`src/rtl/bf16_to_fp8_packer_if.sv`:
```
// Stream bundle for the BF16 -> FP8 packer: element input and packed-word output.
// master drives elements and consumes words; slave is the packer side.
interface bf16_to_fp8_packer_if #(
  parameter int LANES = 4
);
  logic               in_valid;
  logic               in_ready;
  logic [15:0]        in_data;
  logic               in_last;
  logic               out_valid;
  logic               out_ready;
  logic [8*LANES-1:0] out_data;
  logic [LANES-1:0]   out_keep;
  logic               out_last;

  modport slave (
    input  in_valid, in_data, in_last, out_ready,
    output in_ready, out_valid, out_data, out_keep, out_last
  );

  modport master (
    output in_valid, in_data, in_last, out_ready,
    input  in_ready, out_valid, out_data, out_keep, out_last
  );
endinterface

```
`src/rtl/bf16_to_fp8_packer.sv`:
```
// BF16 -> FP8 E4M3 quantizer (RNE, saturating) with a 2-stage
// register + lane packer pipeline and a saturation event counter.
module bf16_to_fp8_packer #(
  parameter int LANES = 4
) (
  input  logic                 clk,
  input  logic                 rst,
  input  logic                 clear,
  bf16_to_fp8_packer_if.slave  bus,
  output logic [15:0]          sat_count
);
  localparam int CW = (LANES > 1) ? $clog2(LANES) : 1;

  logic              s;
  logic [7:0]        e8;
  logic [6:0]        m7;
  logic signed [9:0] te;
  logic signed [9:0] te_r;
  logic [2:0]        kp;
  logic              rup;
  logic [3:0]        msum;
  logic              is_zero;
  logic              is_inf;
  logic              is_ovf;
  logic [7:0]        cv_byte;
  logic              cv_sat;

  always_comb begin
    s       = bus.in_data[15];
    e8      = bus.in_data[14:7];
    m7      = bus.in_data[6:0];
    te      = $signed({2'b00, e8}) - 10'sd120;
    kp      = m7[6:4];
    rup     = m7[3] & ((|m7[2:0]) | kp[0]);
    msum    = {1'b0, kp} + {3'b000, rup};
    te_r    = te + (msum[3] ? 10'sd1 : 10'sd0);
    // underflow is judged before rounding: nothing rounds up into min normal
    is_zero = (e8 == 8'h00) || (te < 10'sd1);
    is_inf  = &e8;
    is_ovf  = !is_inf && (te_r > 10'sd15);
    cv_byte = 8'h00;
    cv_sat  = 1'b0;
    unique case (1'b1)
      is_zero: begin
        cv_byte = 8'h00;
        cv_sat  = 1'b0;
      end
      is_inf, is_ovf: begin
        cv_byte = {s, 7'h7F};
        cv_sat  = 1'b1;
      end
      default: begin
        cv_byte = {s, te_r[3:0], msum[2:0]};
        cv_sat  = 1'b0;
      end
    endcase
  end

  logic       s1_valid;
  logic [7:0] s1_byte;
  logic       s1_last;
  logic       s1_sat;

  logic               out_valid_q;
  logic [8*LANES-1:0] out_data_q;
  logic [LANES-1:0]   out_keep_q;
  logic               out_last_q;
  logic [CW-1:0]      cnt;

  logic can_accept;
  logic s1_adv;
  logic in_fire;
  logic retire;
  logic wrap;

  assign can_accept = !out_valid_q || bus.out_ready;
  assign s1_adv     = s1_valid && can_accept;
  assign retire     = out_valid_q && bus.out_ready;
  assign in_fire    = bus.in_valid && bus.in_ready;
  assign wrap       = (cnt == CW'(LANES - 1)) || s1_last;

  assign bus.in_ready  = !s1_valid || s1_adv;
  assign bus.out_valid = out_valid_q;
  assign bus.out_data  = out_data_q;
  assign bus.out_keep  = out_keep_q;
  assign bus.out_last  = out_last_q;

  always_ff @(posedge clk or posedge rst) begin
    if (rst) begin
      s1_valid <= 1'b0;
      s1_byte  <= 8'h00;
      s1_last  <= 1'b0;
      s1_sat   <= 1'b0;
    end else if (in_fire) begin
      s1_valid <= 1'b1;
      s1_byte  <= cv_byte;
      s1_last  <= bus.in_last;
      s1_sat   <= cv_sat;
    end else if (s1_adv) begin
      s1_valid <= 1'b0;
    end
  end

  logic [8*LANES-1:0] base_data;
  logic [LANES-1:0]   base_keep;
  logic [8*LANES-1:0] nxt_data;
  logic [LANES-1:0]   nxt_keep;

  // a retiring word frees the register, so the arriving byte starts clean
  always_comb begin
    base_data = retire ? '0 : out_data_q;
    base_keep = retire ? '0 : out_keep_q;
    nxt_data  = base_data;
    nxt_keep  = base_keep;
    nxt_data[8*int'(cnt) +: 8] = s1_byte;
    nxt_keep[cnt]              = 1'b1;
  end

  always_ff @(posedge clk or posedge rst) begin
    if (rst) begin
      out_valid_q <= 1'b0;
      out_data_q  <= '0;
      out_keep_q  <= '0;
      out_last_q  <= 1'b0;
      cnt         <= '0;
    end else if (s1_adv) begin
      out_data_q <= nxt_data;
      out_keep_q <= nxt_keep;
      if (wrap) begin
        out_valid_q <= 1'b1;
        out_last_q  <= s1_last;
        cnt         <= '0;
      end else begin
        out_valid_q <= 1'b0;
        out_last_q  <= 1'b0;
        cnt         <= cnt + CW'(1);
      end
    end else if (retire) begin
      out_valid_q <= 1'b0;
      out_last_q  <= 1'b0;
      out_data_q  <= '0;
      out_keep_q  <= '0;
    end
  end

  always_ff @(posedge clk or posedge rst) begin
    if (rst) begin
      sat_count <= 16'h0000;
    end else if (clear) begin
      sat_count <= 16'h0000;
    end else if (s1_adv && s1_sat && (sat_count != 16'hFFFF)) begin
      sat_count <= sat_count + 16'h0001;
    end
  end
endmodule

```
`src/flat_wrapper.sv`:
```
// flat-port wrapper written by rule: the top's interface ports become plain ports
module bf16_to_fp8_packer_flat 
#(
  parameter int LANES = 4
)
  (clk, rst, clear, sat_count, bus_in_valid, bus_in_data, bus_in_last, bus_out_ready, bus_in_ready, bus_out_valid, bus_out_data, bus_out_keep, bus_out_last);
  bf16_to_fp8_packer_if #(.LANES(LANES)) bus_i ();
  input  logic clk;
  input  logic rst;
  input  logic clear;
  output logic [15:0] sat_count;
  input wire logic [$bits(bus_i.in_valid)-1:0] bus_in_valid;
  input wire logic [$bits(bus_i.in_data)-1:0] bus_in_data;
  input wire logic [$bits(bus_i.in_last)-1:0] bus_in_last;
  input wire logic [$bits(bus_i.out_ready)-1:0] bus_out_ready;
  output wire logic [$bits(bus_i.in_ready)-1:0] bus_in_ready;
  output wire logic [$bits(bus_i.out_valid)-1:0] bus_out_valid;
  output wire logic [$bits(bus_i.out_data)-1:0] bus_out_data;
  output wire logic [$bits(bus_i.out_keep)-1:0] bus_out_keep;
  output wire logic [$bits(bus_i.out_last)-1:0] bus_out_last;
  assign bus_i.in_valid = bus_in_valid;
  assign bus_i.in_data = bus_in_data;
  assign bus_i.in_last = bus_in_last;
  assign bus_i.out_ready = bus_out_ready;
  assign bus_in_ready = bus_i.in_ready;
  assign bus_out_valid = bus_i.out_valid;
  assign bus_out_data = bus_i.out_data;
  assign bus_out_keep = bus_i.out_keep;
  assign bus_out_last = bus_i.out_last;
  bf16_to_fp8_packer #(.LANES(LANES)) u_core (.clk(clk), .rst(rst), .clear(clear), .bus(bus_i), .sat_count(sat_count));
endmodule
```
`config.mk`:
```
export PLATFORM = ihp-sg13g2
export DESIGN_NAME = bf16_to_fp8_packer_flat
export DESIGN_NICKNAME = d
export VERILOG_FILES = /design/src/rtl/bf16_to_fp8_packer_if.sv /design/src/rtl/bf16_to_fp8_packer.sv /design/src/flat_wrapper.sv
export SDC_FILE = /design/constraint.sdc
export NUM_CORES = 1
export LEC_CHECK = 0
export BUFFER_PORTS_ARGS = -buffer_cell sg13g2_buf_1
export CAP_MARGIN = 5
export CORE_MARGIN = 35
export CORE_UTILIZATION = 35
export DETAILED_ROUTE_END_ITERATION = 8
export GPL_TIMING_DRIVEN = 0
export RECOVER_POWER = 100
export SLEW_MARGIN = 10
export SYNTH_ARGS = -nofsm -noshare
export SYNTH_HDL_FRONTEND = slang
export SYNTH_SLANG_ARGS = --single-unit
```
`constraint.sdc`:
```
create_clock -name clk -period 3.69 [get_ports clk]
set_input_delay 0.738 -clock clk [delete_from_list [all_inputs] [get_ports clk]]
set_output_delay 0.738 -clock clk [all_outputs]
set_load 0.05 [all_outputs]
```
### Word-level counts from Yosys, hierarchy flattened

Index checks and enable logic that the tools add are counted.

| word-level totals | value |
|---|---|
| logic and storage cells | 68 |
| output and inout bits | 55 |
| flip-flop bits (word level) | 67 |

| operators by class | value |
|---|---|
| multiplexer cells | 20 |
| eq/ne operators | 2 |
| add/subtract/negate cells | 6 |
| magnitude comparators | 4 |
| shift operators | 2 |
| reductions and logical operators | 21 |
| bitwise gates (word level) | 3 |

Operators by type and width:

| cell | count |
|---|---|
| $mux 32 | 2 |
| $neg 5->33 | 1 |
| $shift 8x33->32 const A | 1 |
| $shiftx 8x33->32 | 1 |
| $bwmux 32 | 1 |
| $mux 16 | 2 |
| $add 16x1->16 const B | 1 |
| $ne 16x16->1 const B | 1 |
| $pmux 8 s2 | 1 |
| $add 10x10->10 | 1 |
| $gt 10x5->1 const B | 1 |
| $lt 10x2->1 const B | 1 |
| $mux 1 | 10 |
| $sub 8x7->9 const B | 1 |
| $logic_not 8->1 | 1 |
| $mux 4 | 2 |
| $reduce_and 8->1 | 1 |
| $logic_and 1x1->1 | 7 |
| $reduce_bool 2->1 | 3 |
| $add 3x1->4 | 1 |
| $logic_or 1x1->1 | 4 |
| $or 4x4->4 | 1 |
| $logic_not 1->1 | 3 |
| $lt 2x3->1 const B | 1 |
| 9 further kinds | 9 |

### Longest topological paths before layout

Gate-level depths: netlist of run 1.

| logic depth | value |
|---|---|
| word-level depth | 10 |
| depth in mapped cells | 6 |

### Worst setup path before layout of run 1

OpenSTA, ideal clock, no wires.

| path | value |
|---|---|
| kind | input port to output port |
| start | in bus_out_ready |
| end | out bus_in_ready |
| cell stages on the path | 1 |
| setup slack | 1785 ps |
| arrival time | 1167 ps |
| data required time | 2952 ps |
| buffers on the path | 0 |
| cell sequence | nand3b_1 |

| between the ends | value |
|---|---|
| cells in the longest elaborated chain, start to end | 3 |

Ends and longest elaborated chain:

| item | RTL line | RTL |
|---|---|---|
| from (decl) | flat_wrapper.sv:15 | `input wire logic [$bits(bus_i.out_ready)-1:0] bus_out_ready;` |
| $logic_or 1x1->1 | bf16_to_fp8_packer.sv:76 | `assign can_accept = !out_valid_q \|\| bus.out_ready;` |
| $logic_and 1x1->1 | bf16_to_fp8_packer.sv:77 | `assign s1_adv = s1_valid && can_accept;` |
| $logic_or 1x1->1 | bf16_to_fp8_packer.sv:82 | `assign bus.in_ready = !s1_valid \|\| s1_adv;` |
| to (decl) | flat_wrapper.sv:16 | `output wire logic [$bits(bus_i.in_ready)-1:0] bus_in_ready;` |

No other way between the ends.

### Final worst setup path of run 1

Ends and elaborated chain as after synthesis.

==> flow_summary.yaml, run 1 <==
pwr:
  ir_drop_mv: 3.45
  power_frac_comb_pct: 25.3
  switching_power_w: 0.000788
  switching_share_pct: 31.1
  power.internal_w: 0.00175
  seqPwrFrac_pct: 53.0
  power.leakage_nw: 593
  clock_power_share_pct: 21.8
  power_density_nw_per_um2: 360
grt:
  grt_usage_pct: 4.61
  grt_pass1_vias: 2914
  grt_max_degree: 17
  antenna_found_initial: 0
  gr-total-overflow: 0
  grt_pass1_wl_mm: 20.3
detailed_routing:
  viasPerCell: 5.91
  wl_mm: 13.7
  drt-initial-drc-count: 172
  wl_per_cell_um: 28.3
  drt_first_pass_iters: 4
  drc_errors: 0
  vias: 2868
  postRouteAntennaNets: 0
floorplan:
  row_count: 33
  n_tap_cell: 0
  dieArea_um2: 39800
  io_pins: 77
  start_util_pct: 36.5
  die_w_um: 200
  core-area_um2: 16100
  die_h_um: 200
worst_hold_path:
  holdCritPathClass: "flip-flop to flip-flop"
  hold_depth: 2
  min_from: "u_core.bus.out_data[8]"
  min_to: "u_core.bus.out_data[8]"
sta:
  maxSlewViolCount: 0
  setup_slack_ps: 1680
  period_share_pct: 54.5
  hold_viol: 0
  rsz0062_at_grt: "no"
  worst_slew_pin_slew_ps: 658
  fin_crit_ps: 2010
  setup_viol: 0
  fin_skew_ps: 4.57
  tns_ps: 0
  slew_headroom_pct: 73.8
  fmax_mhz: 498
  drv_fanout: 1
setup_path:
  crit_arrival_ps: 1270
  path_class: "primary input to output port"
  r2r_cells: 4
  r2r_start: "u_core.sat_count[5]"
  timing.rr.end: "u_core.sat_count[7]"
  end_kind: "output port"
  cp_max_fo: 5
  worstPathRequired_ps: 2950
  rrSetupSlack_ps: 2010
  startpoint_type: "primary input"
  startpoint: "bus_out_ready"
cells_and_area:
  mostFrequentLayoutCells: "buf_1, nand2_1, dfrbpq_1"
  nFillCells: 1014
  multiInputGateArea_um2: 2330
  drive_gt1_share_pct: 3.51
  antennaDiodeCount: 0
  seqCellArea_um2: 3280
  layout_commonest_cell: "buf_1"
  area_growth_pct: 19.9
  final_nets: 496
synthesis:
  ys.flop_type: "dfrbpq_1"
  synth-xor-area-share_pct: 0.741
  synth.area.top_cells: "dfrbpq_1, nand2_1, o21ai_1"
  yosys_warnings: 1
  synth_cell_type_count: 25
  avgSynthCellArea_um2: 16.7
  synthMuxAreaShare_pct: 3.09
  yosysTopAreaCell: "dfrbpq_1"
  synth_comb_area_leader: "simple AND/OR/NAND/NOR gates"
  synth_area_um2: 5880
  syn_nets: 374
  ys_seq_elements: 67
  yosys.area_share.simple_pct: 24.1
  synth_compound_area_share_pct: 12.5
  synth.top_cell.area_share_pct: 55.9
  yosysSeqAreaShare_pct: 55.9
  syn_inst: 352
job:
  cap_violations: 0
clock_tree:
  post-cts-setup-buffers: 0
  cts_buffers: 17
  ctsHoldBuffers: 0
  cts_sinks: 67
  clk_pin_slew_worst_paths_ps: 30
  root_buffer: "buf_4"
  cts_tree: "built"
  cts_resized: 0
  cts_buffer_depth: 2
  htreeDepth: 4
  clk_latency_ps: 340
outcome:
  outcome: "finished with violations"
  violations: "fanout limit"
place:
  post-dp-hpwl_mm: 10.9
  routabilityCongestion: 0.526
  port_buffers: 75
  dp_slack_ps: 1660
-- worst max-delay path by stage --
stage,endpoint,cells past startpoint
3_5_place_dp,bus_in_ready,3
4_1_cts,bus_in_ready,3
2_1_floorplan,u_core.bus.out_data[0],1
5_1_grt,bus_in_ready,3
3_3_place_gp,u_core.bus.out_data[18],2
6_report,bus_in_ready,3
-- critical path, cell delays in order --
cell      delay (ps)
buf_1             80
nand3b_1         210
buf_1            240
-- state kept, by name (all words and copies together) (netlist names) --
name,flops
u_core.s1_last,1
u_core.sat_count,16
u_core.bus.out_keep,4
u_core.cnt,2
u_core.s1_valid,1
u_core.bus.out_valid,1
u_core.bus.out_last,1
u_core.s1_byte,8
u_core.bus.out_data,32
u_core.s1_sat,1
-- layout make-up --
class                   count  share of cell area, %
plain buffers              18                   1.86
clock buffers              17                   5.57
clock inverters            13                   1.00
inverters                  16                   1.24
multi-input cells         251                   33.1
flip-flops and latches     67                   46.6
repair buffers            103                   10.6
-- kinds of logic after synthesis --
kind of cell / Yosys count
simple gates: 162
compound gates: 76
xor+xnor: 3
buf+inv: 34
mux: 10
flops: 67
-- layer usage --
layer / global-route usage (%) / routed length (µm) / vias to the layer above
Metal1: - / - / 1521
Metal2: 11.3 / 7410 / 1320
Metal3: 7.50 / 6220 / 27
Metal4: 0 / 81 / 0
Metal5: 0 / 0 / -
-- cell usage after synthesis, drive strengths merged (6+ instances only) --
master / number
dfrbpq: 67
nor2b: 11
o21ai: 51
nor3: 10
nor2: 17
buf: 18
a21oi: 9
a22oi: 8
inv: 16
nand2: 81
nand3: 9
nand4: 6
mux2: 10
a21o: 6
nor4: 11
-- metrics by stage --
step	instances	total power [W]	instance area, µm²	hold slack (ps)	util, %
final	485	0.00253	7040	293	43.7
after global routing	485	0.00265	7040	303	43.7
after CTS	485	0.00257	7090	295	44.0
after detailed placement	455	0.00202	6620	284	41.1
after global placement	427	0.00199	6420	281	39.9
after floorplan	352	0.00180	5880	283	-
-- power by group through the flow --
stage	registers (W)	logic [W]	clock network, W
after floorplan	0.00162	0.000176	0
after global placement	0.00135	0.000635	0
after detailed placement	0.00136	0.000660	0
after CTS	0.00135	0.000662	0.000561
after global routing	0.00136	0.000695	0.000592
final	0.00134	0.000640	0.000552
No activity file was read; power rests on OpenSTA's default activity.
==> run 2, diff against run 1 <==
ABC_AREA = 1   (was not set)
clock period = 2.07 ns   (was 3.69 ns; I/O delays follow)
==> flow_summary.yaml, run 2 <==
outcome:
  outcome: "finished with violations"
  violations: "fanout limit"
sta:
  setup_slack_ps: 76.2
  hold_ws_ps: 254
  fmax_mhz: 502
  drv_fanout: 1
  worst_slew_pin_slew_ps: 318
  period_share_pct: 96.3
  maxSlewViolCount: 0
  fin_skew_ps: 4.13
  fin_crit_ps: 1990
  setup_viol: 0
  slew_headroom_pct: 87.3
  hold_viol: 0
synthesis:
  synth.area.top_cells: "dfrbpq_1, nand2_1, o21ai_1"
  ys.flop_type: "dfrbpq_1"
  yosysTopAreaCell: "dfrbpq_1"
  synthTopCellsByCount: "nand2_1, dfrbpq_1, inv_1"
  yosys_warnings: 1
  yosysSeqAreaShare_pct: 57.7
  synthMuxAreaShare_pct: 0.319
  synth_area_um2: 5690
  avgSynthCellArea_um2: 15.9
  ys_seq_elements: 67
  synth_cell_type_count: 25
  syn_inst: 359
  synth-xor-area-share_pct: 1.53
  yosys.area_share.simple_pct: 26.0
  syn_nets: 381
  synth_comb_area_leader: "simple AND/OR/NAND/NOR gates"
  synth_most_common_cell: "nand2_1"
  synth.top_cell.area_share_pct: 57.7
  synth_compound_area_share_pct: 9.53
place:
  port_buffers: 76
  dp_slack_ps: -79.4
  routabilityCongestion: 0.540
  post-dp-hpwl_mm: 10.7
  dp_cells: 456
pwr:
  totalPowerFinal_w: 0.00450
  ir_drop_mv: 8.19
  power.leakage_nw: 554
  power_density_nw_per_um2: 648
job:
  cap_violations: 0
setup_path:
  crit_arrival_ps: 2200
  worstPathRequired_ps: 2280
  end_kind: "flip-flop"
  path_class: "flip-flop to flip-flop"
  cp_max_fo: 8
  rrSetupSlack_ps: 80
  startpoint_type: "flip-flop"
cells_and_area:
  antennaDiodeCount: 0
  drive_gt1_share_pct: 6.43
  area_growth_pct: 22.2
  nFillCells: 954
  fin_util_pct: 45.2
  stdcell_count: 498
  layout_commonest_cell: "buf_1"
  largest_reg_flops: 32
  final_nets: 509
  mostFrequentLayoutCells: "buf_1, nand2_1, dfrbpq_1"
detailed_routing:
  drc_errors: 0
  drt_first_pass_iters: 4
  drt-metal2-wl_mm: 7.33
  wl_mm: 13.7
  vias: 2854
  wl_per_cell_um: 27.4
  metal4_length_um: 239
  metal3_length_mm: 6.09
  postRouteAntennaNets: 0
  viasPerCell: 5.73
  drt-initial-drc-count: 175
clock_tree:
  cts_buffer_depth: 2
  cts_buffers: 17
  htreeDepth: 4
  cts_tree: "built"
  cts_sinks: 67
  root_buffer: "buf_4"
  clk_latency_ps: 330
  clk_pin_slew_worst_paths_ps: 40
  ctsHoldBuffers: 0
floorplan:
  io_pins: 77
  row_count: 32
  start_util_pct: 37.0
  core-area_um2: 15400
  n_tap_cell: 0
  die_h_um: 198
  die_w_um: 198
  dieArea_um2: 39000
grt:
  grt_usage_pct: 4.66
  grt_max_degree: 17
  grt_pass1_wl_mm: 20.2
  grt_pass1_vias: 2809
  gr-total-overflow: 0
  antenna_found_initial: 0
worst_hold_path:
  holdCritPathClass: "primary input to flip-flop"
==> run 2: changes by cell type after synthesis, moves of 8 or more <==
cell / delta
inv_1: +25
nand3_1: +20
nor2_1: +15
buf_1: -13
o21ai_1: -11
mux2_1: -9
nor2b_1: -9
a22oi_1: -8
==> run 2: through the flow <==
step / area (µm²) / TNS [ps]
5_1_grt: 6950 / -244
2_1_floorplan: 5690 / 0
6_report: 6950 / 0
4_1_cts: 6870 / 0
3_5_place_dp: 6400 / -620
3_3_place_gp: 6240 / -15140
==> run 2: cell type report <==
type	instances	area (µm²)	area share [%]
Inverter	41	223	3.21
Sequential cell	67	3290	47.2
Timing Repair Buffer	109	797	11.5
Clock inverter	13	70.8	1.02
Buffer	7	59.9	0.861
Clock buffer	17	392	5.64
Multi-Input combinational cell	244	2130	30.6
==> run 2: repair_timing <==
action | 4_1_cts | 5_1_grt
resized for setup | 0 | 4
pin swaps | 1 | 4
setup buffers | 2 | 10
setup endpoints to repair | 9 | 10
==> run 2: cells by family (layout without fill, tap and decap cells) <==
family,after synthesis,after routing
AO/OA/AOI/OAI,58,58
buffers and inverters,48,187
AND/OR/NAND/NOR,179,179
multiplexers,1,1
XOR/XNOR,6,6
flip-flops,67,67
==> run 2: metal layers <==
metal | vias up | part of all wire, % | global-route usage, %
Metal3 | 38 | 45 | 7.28
Metal5 | - | 0 | 0
Metal2 | 1302 | 54 | 11.7
Metal4 | 0 | 1.7 | 0.122
Metal1 | 1514 | - | -
==> run 2: critical path, stage by stage (launching register included) <==
cell      delay [ps]
dfrbpq_2         210
nand2_2           80
nor3_2           140
nand4_1          230
nor3_2           180
nand4_1          140
buf_2            110
nor3_2           110
nand3_1          140
nand2_2           80
nand2_2          100
buf_4            110
buf_2            120
nand2_1           50
nand2_1           60
==> run 2: where the power goes <==
part	switching, W	total [W]	internal (W)
registers	0.000118	0.00235	0.00223
logic	0.000915	0.00117	0.000255
clock network	0.000383	0.000984	0.000600
==> run 2: final timing paths <==
path                                         start                 endpoint  cells past startpoint
setup / recovery               u_core.sat_count[1]      u_core.sat_count[8]                     14
hold / removal                     bus_in_data[15]        u_core.s1_byte[7]                      3
setup reg to reg               u_core.sat_count[1]      u_core.sat_count[8]                     14
hold reg to reg            u_core.bus.out_data[11]  u_core.bus.out_data[11]                      2
max in group asynchronous                      rst        u_core.s1_byte[1]                      6
min in group asynchronous                      rst   u_core.bus.out_data[9]                      4
==> run 3, diff against run 2 <==
CELL_PAD_IN_SITES_DETAIL_PLACEMENT = 0   (was not set)
CELL_PAD_IN_SITES_GLOBAL_PLACEMENT = 1   (was not set)
PLACE_DENSITY_LB_ADDON = 0.1   (was not set)
==> flow_summary.yaml, run 3 (synthesis results as in run 2) <==
sta:
  maxSlewViolCount: 0
  fmax_mhz: 521
  fin_skew_ps: 6.64
  drv_fanout: 1
  hold_viol: 0
  fin_crit_ps: 1920
  tns_ps: 0
  worst_slew_pin_slew_ps: 340
  period_share_pct: 92.7
  slew_headroom_pct: 86.4
  setup_viol: 0
clock_tree:
  ctsHoldBuffers: 0
  clk_latency_ps: 330
  clk_pin_slew_worst_paths_ps: 30
  root_buffer: "buf_4"
  cts_buffers: 17
  cts_sinks: 67
  htreeDepth: 4
  cts_buffer_depth: 2
  cts_tree: "built"
grt:
  gr-total-overflow: 0
  grt_max_degree: 17
  antenna_found_initial: 0
  grt_pass1_vias: 2928
  grt_usage_pct: 4.81
  grt_pass1_wl_mm: 20.6
detailed_routing:
  wl_per_cell_um: 27.4
  drt-initial-drc-count: 159
  wl_mm: 14.0
  viasPerCell: 5.52
  vias: 2826
  drc_errors: 0
  drt_first_pass_iters: 4
  postRouteAntennaNets: 0
pwr:
  switching_share_pct: 31.2
  seqPwrFrac_pct: 52.0
  switching_power_w: 0.00140
  power.leakage_nw: 542
  power_density_nw_per_um2: 635
  clock_power_share_pct: 21.9
  totalPowerFinal_w: 0.00450
  power_frac_comb_pct: 26.0
  ir_drop_mv: 9.34
  power.internal_w: 0.00310
floorplan:
  core-area_um2: 15400
  io_pins: 77
  row_count: 32
  n_tap_cell: 0
  dieArea_um2: 39000
  die_h_um: 198
  die_w_um: 198
  start_util_pct: 37.0
setup_path:
  startpoint_type: "flip-flop"
  crit_arrival_ps: 2130
  cp_max_fo: 8
  timing.critical_path.buf_inv: 4
  slowest_stage: "dfrbpq_2"
  r2r_start: "u_core.sat_count[1]"
  path_class: "flip-flop to flip-flop"
  r2r_cells: 15
  critPathTopFamily: "simple AND/OR/NAND/NOR gates"
  end_kind: "flip-flop"
  critPathMaxStageDelay_ps: 200
  timing.rr.end: "u_core.sat_count[2]"
  rrSetupSlack_ps: 150
  crit_chain: "nand2_2 > nor3_2 > nand4_1 > buf_4 > nor3_2 > nand4_1 > buf_1 > nor3_2 > nand3_1 > nand2_2 > nand2_2 > buf_4 > buf_4 > nand2_1 > nand2_1"
  worstPathRequired_ps: 2280
worst_hold_path:
  hold_depth: 3
  min_to: "u_core.s1_byte[7]"
  holdCritPathClass: "primary input to flip-flop"
  min_from: "bus_in_data[15]"
outcome:
  outcome: "finished with violations"
  violations: "fanout limit"
cells_and_area:
  largest_reg_flops: 32
  drive_gt1_share_pct: 6.84
  area_growth_pct: 24.5
  final_nets: 523
  mostFrequentLayoutCells: "buf_1, nand2_1, dfrbpq_1"
  layout_commonest_cell: "buf_1"
  antennaDiodeCount: 0
place:
  routabilityCongestion: 0.507
  post-dp-hpwl_mm: 10.9
  port_buffers: 76
job:
  cap_violations: 0
[run 3: worst max-delay path by stage]
stage          cells after the start                     end                start  slack [ps]
3_5_place_dp                      13     u_core.sat_count[2]  u_core.sat_count[1]        -150
4_1_cts                           13     u_core.sat_count[2]  u_core.sat_count[1]          10
2_1_floorplan                      1  u_core.bus.out_data[0]                  rst         280
6_report                          15     u_core.sat_count[2]  u_core.sat_count[1]         150
3_3_place_gp                       2       u_core.s1_byte[0]                  rst        -280
5_1_grt                           15     u_core.sat_count[2]  u_core.sat_count[1]         -20
[run 3: through the flow]
stage / cells / cell area [µm²] / hold WS [ps] / setup slack, ps / util, %
global placement: 435 / 6240 / 276 / -281 / 40.6
detailed placement: 456 / 6400 / 281 / -153 / 41.6
finish: 512 / 7090 / 249 / 152 / 46.0
CTS: 496 / 6950 / 225 / 14.6 / 45.2
floorplan: 359 / 5690 / 274 / 277 / -
global route: 512 / 7090 / 230 / -16.6 / 46.0
[run 3: power by group through the flow]
stage	registers [W]	logic (W)	clock network (W)
3_3_place_gp	0.00236	0.00116	0
5_1_grt	0.00237	0.00129	0.00106
4_1_cts	0.00235	0.00119	0.00101
3_5_place_dp	0.00236	0.00118	0
6_report	0.00234	0.00117	0.000987
2_1_floorplan	0.00280	0.000354	0
[run 3: routing by layer]
layer,wire [µm],global-route usage (%)
Metal5,0,0
Metal4,136,0
Metal3,6130,7.85
Metal2,7740,11.8
[run 3: what timing repair did]
item / 4_1_cts / 5_1_grt
setup buffers: 10 / 17
setup endpoints to repair: 9 / 21
resized for setup: 2 / 8
pin swaps: 3 / 9
[run 3: tightest hold or removal path, stage by stage]
cell and delay, ps:
buf_1 50, nand3_1 40, o21ai_1 40
[run 3: final cells by class]
cell class	instances	area, µm²
Sequential cell	67	3290
Clock buffer	17	392
Clock inverter	13	70.8
Timing Repair Buffer	123	909
Buffer	7	59.9
Fill cell	967	8300
Multi-Input combinational cell	244	2140
Inverter	41	223
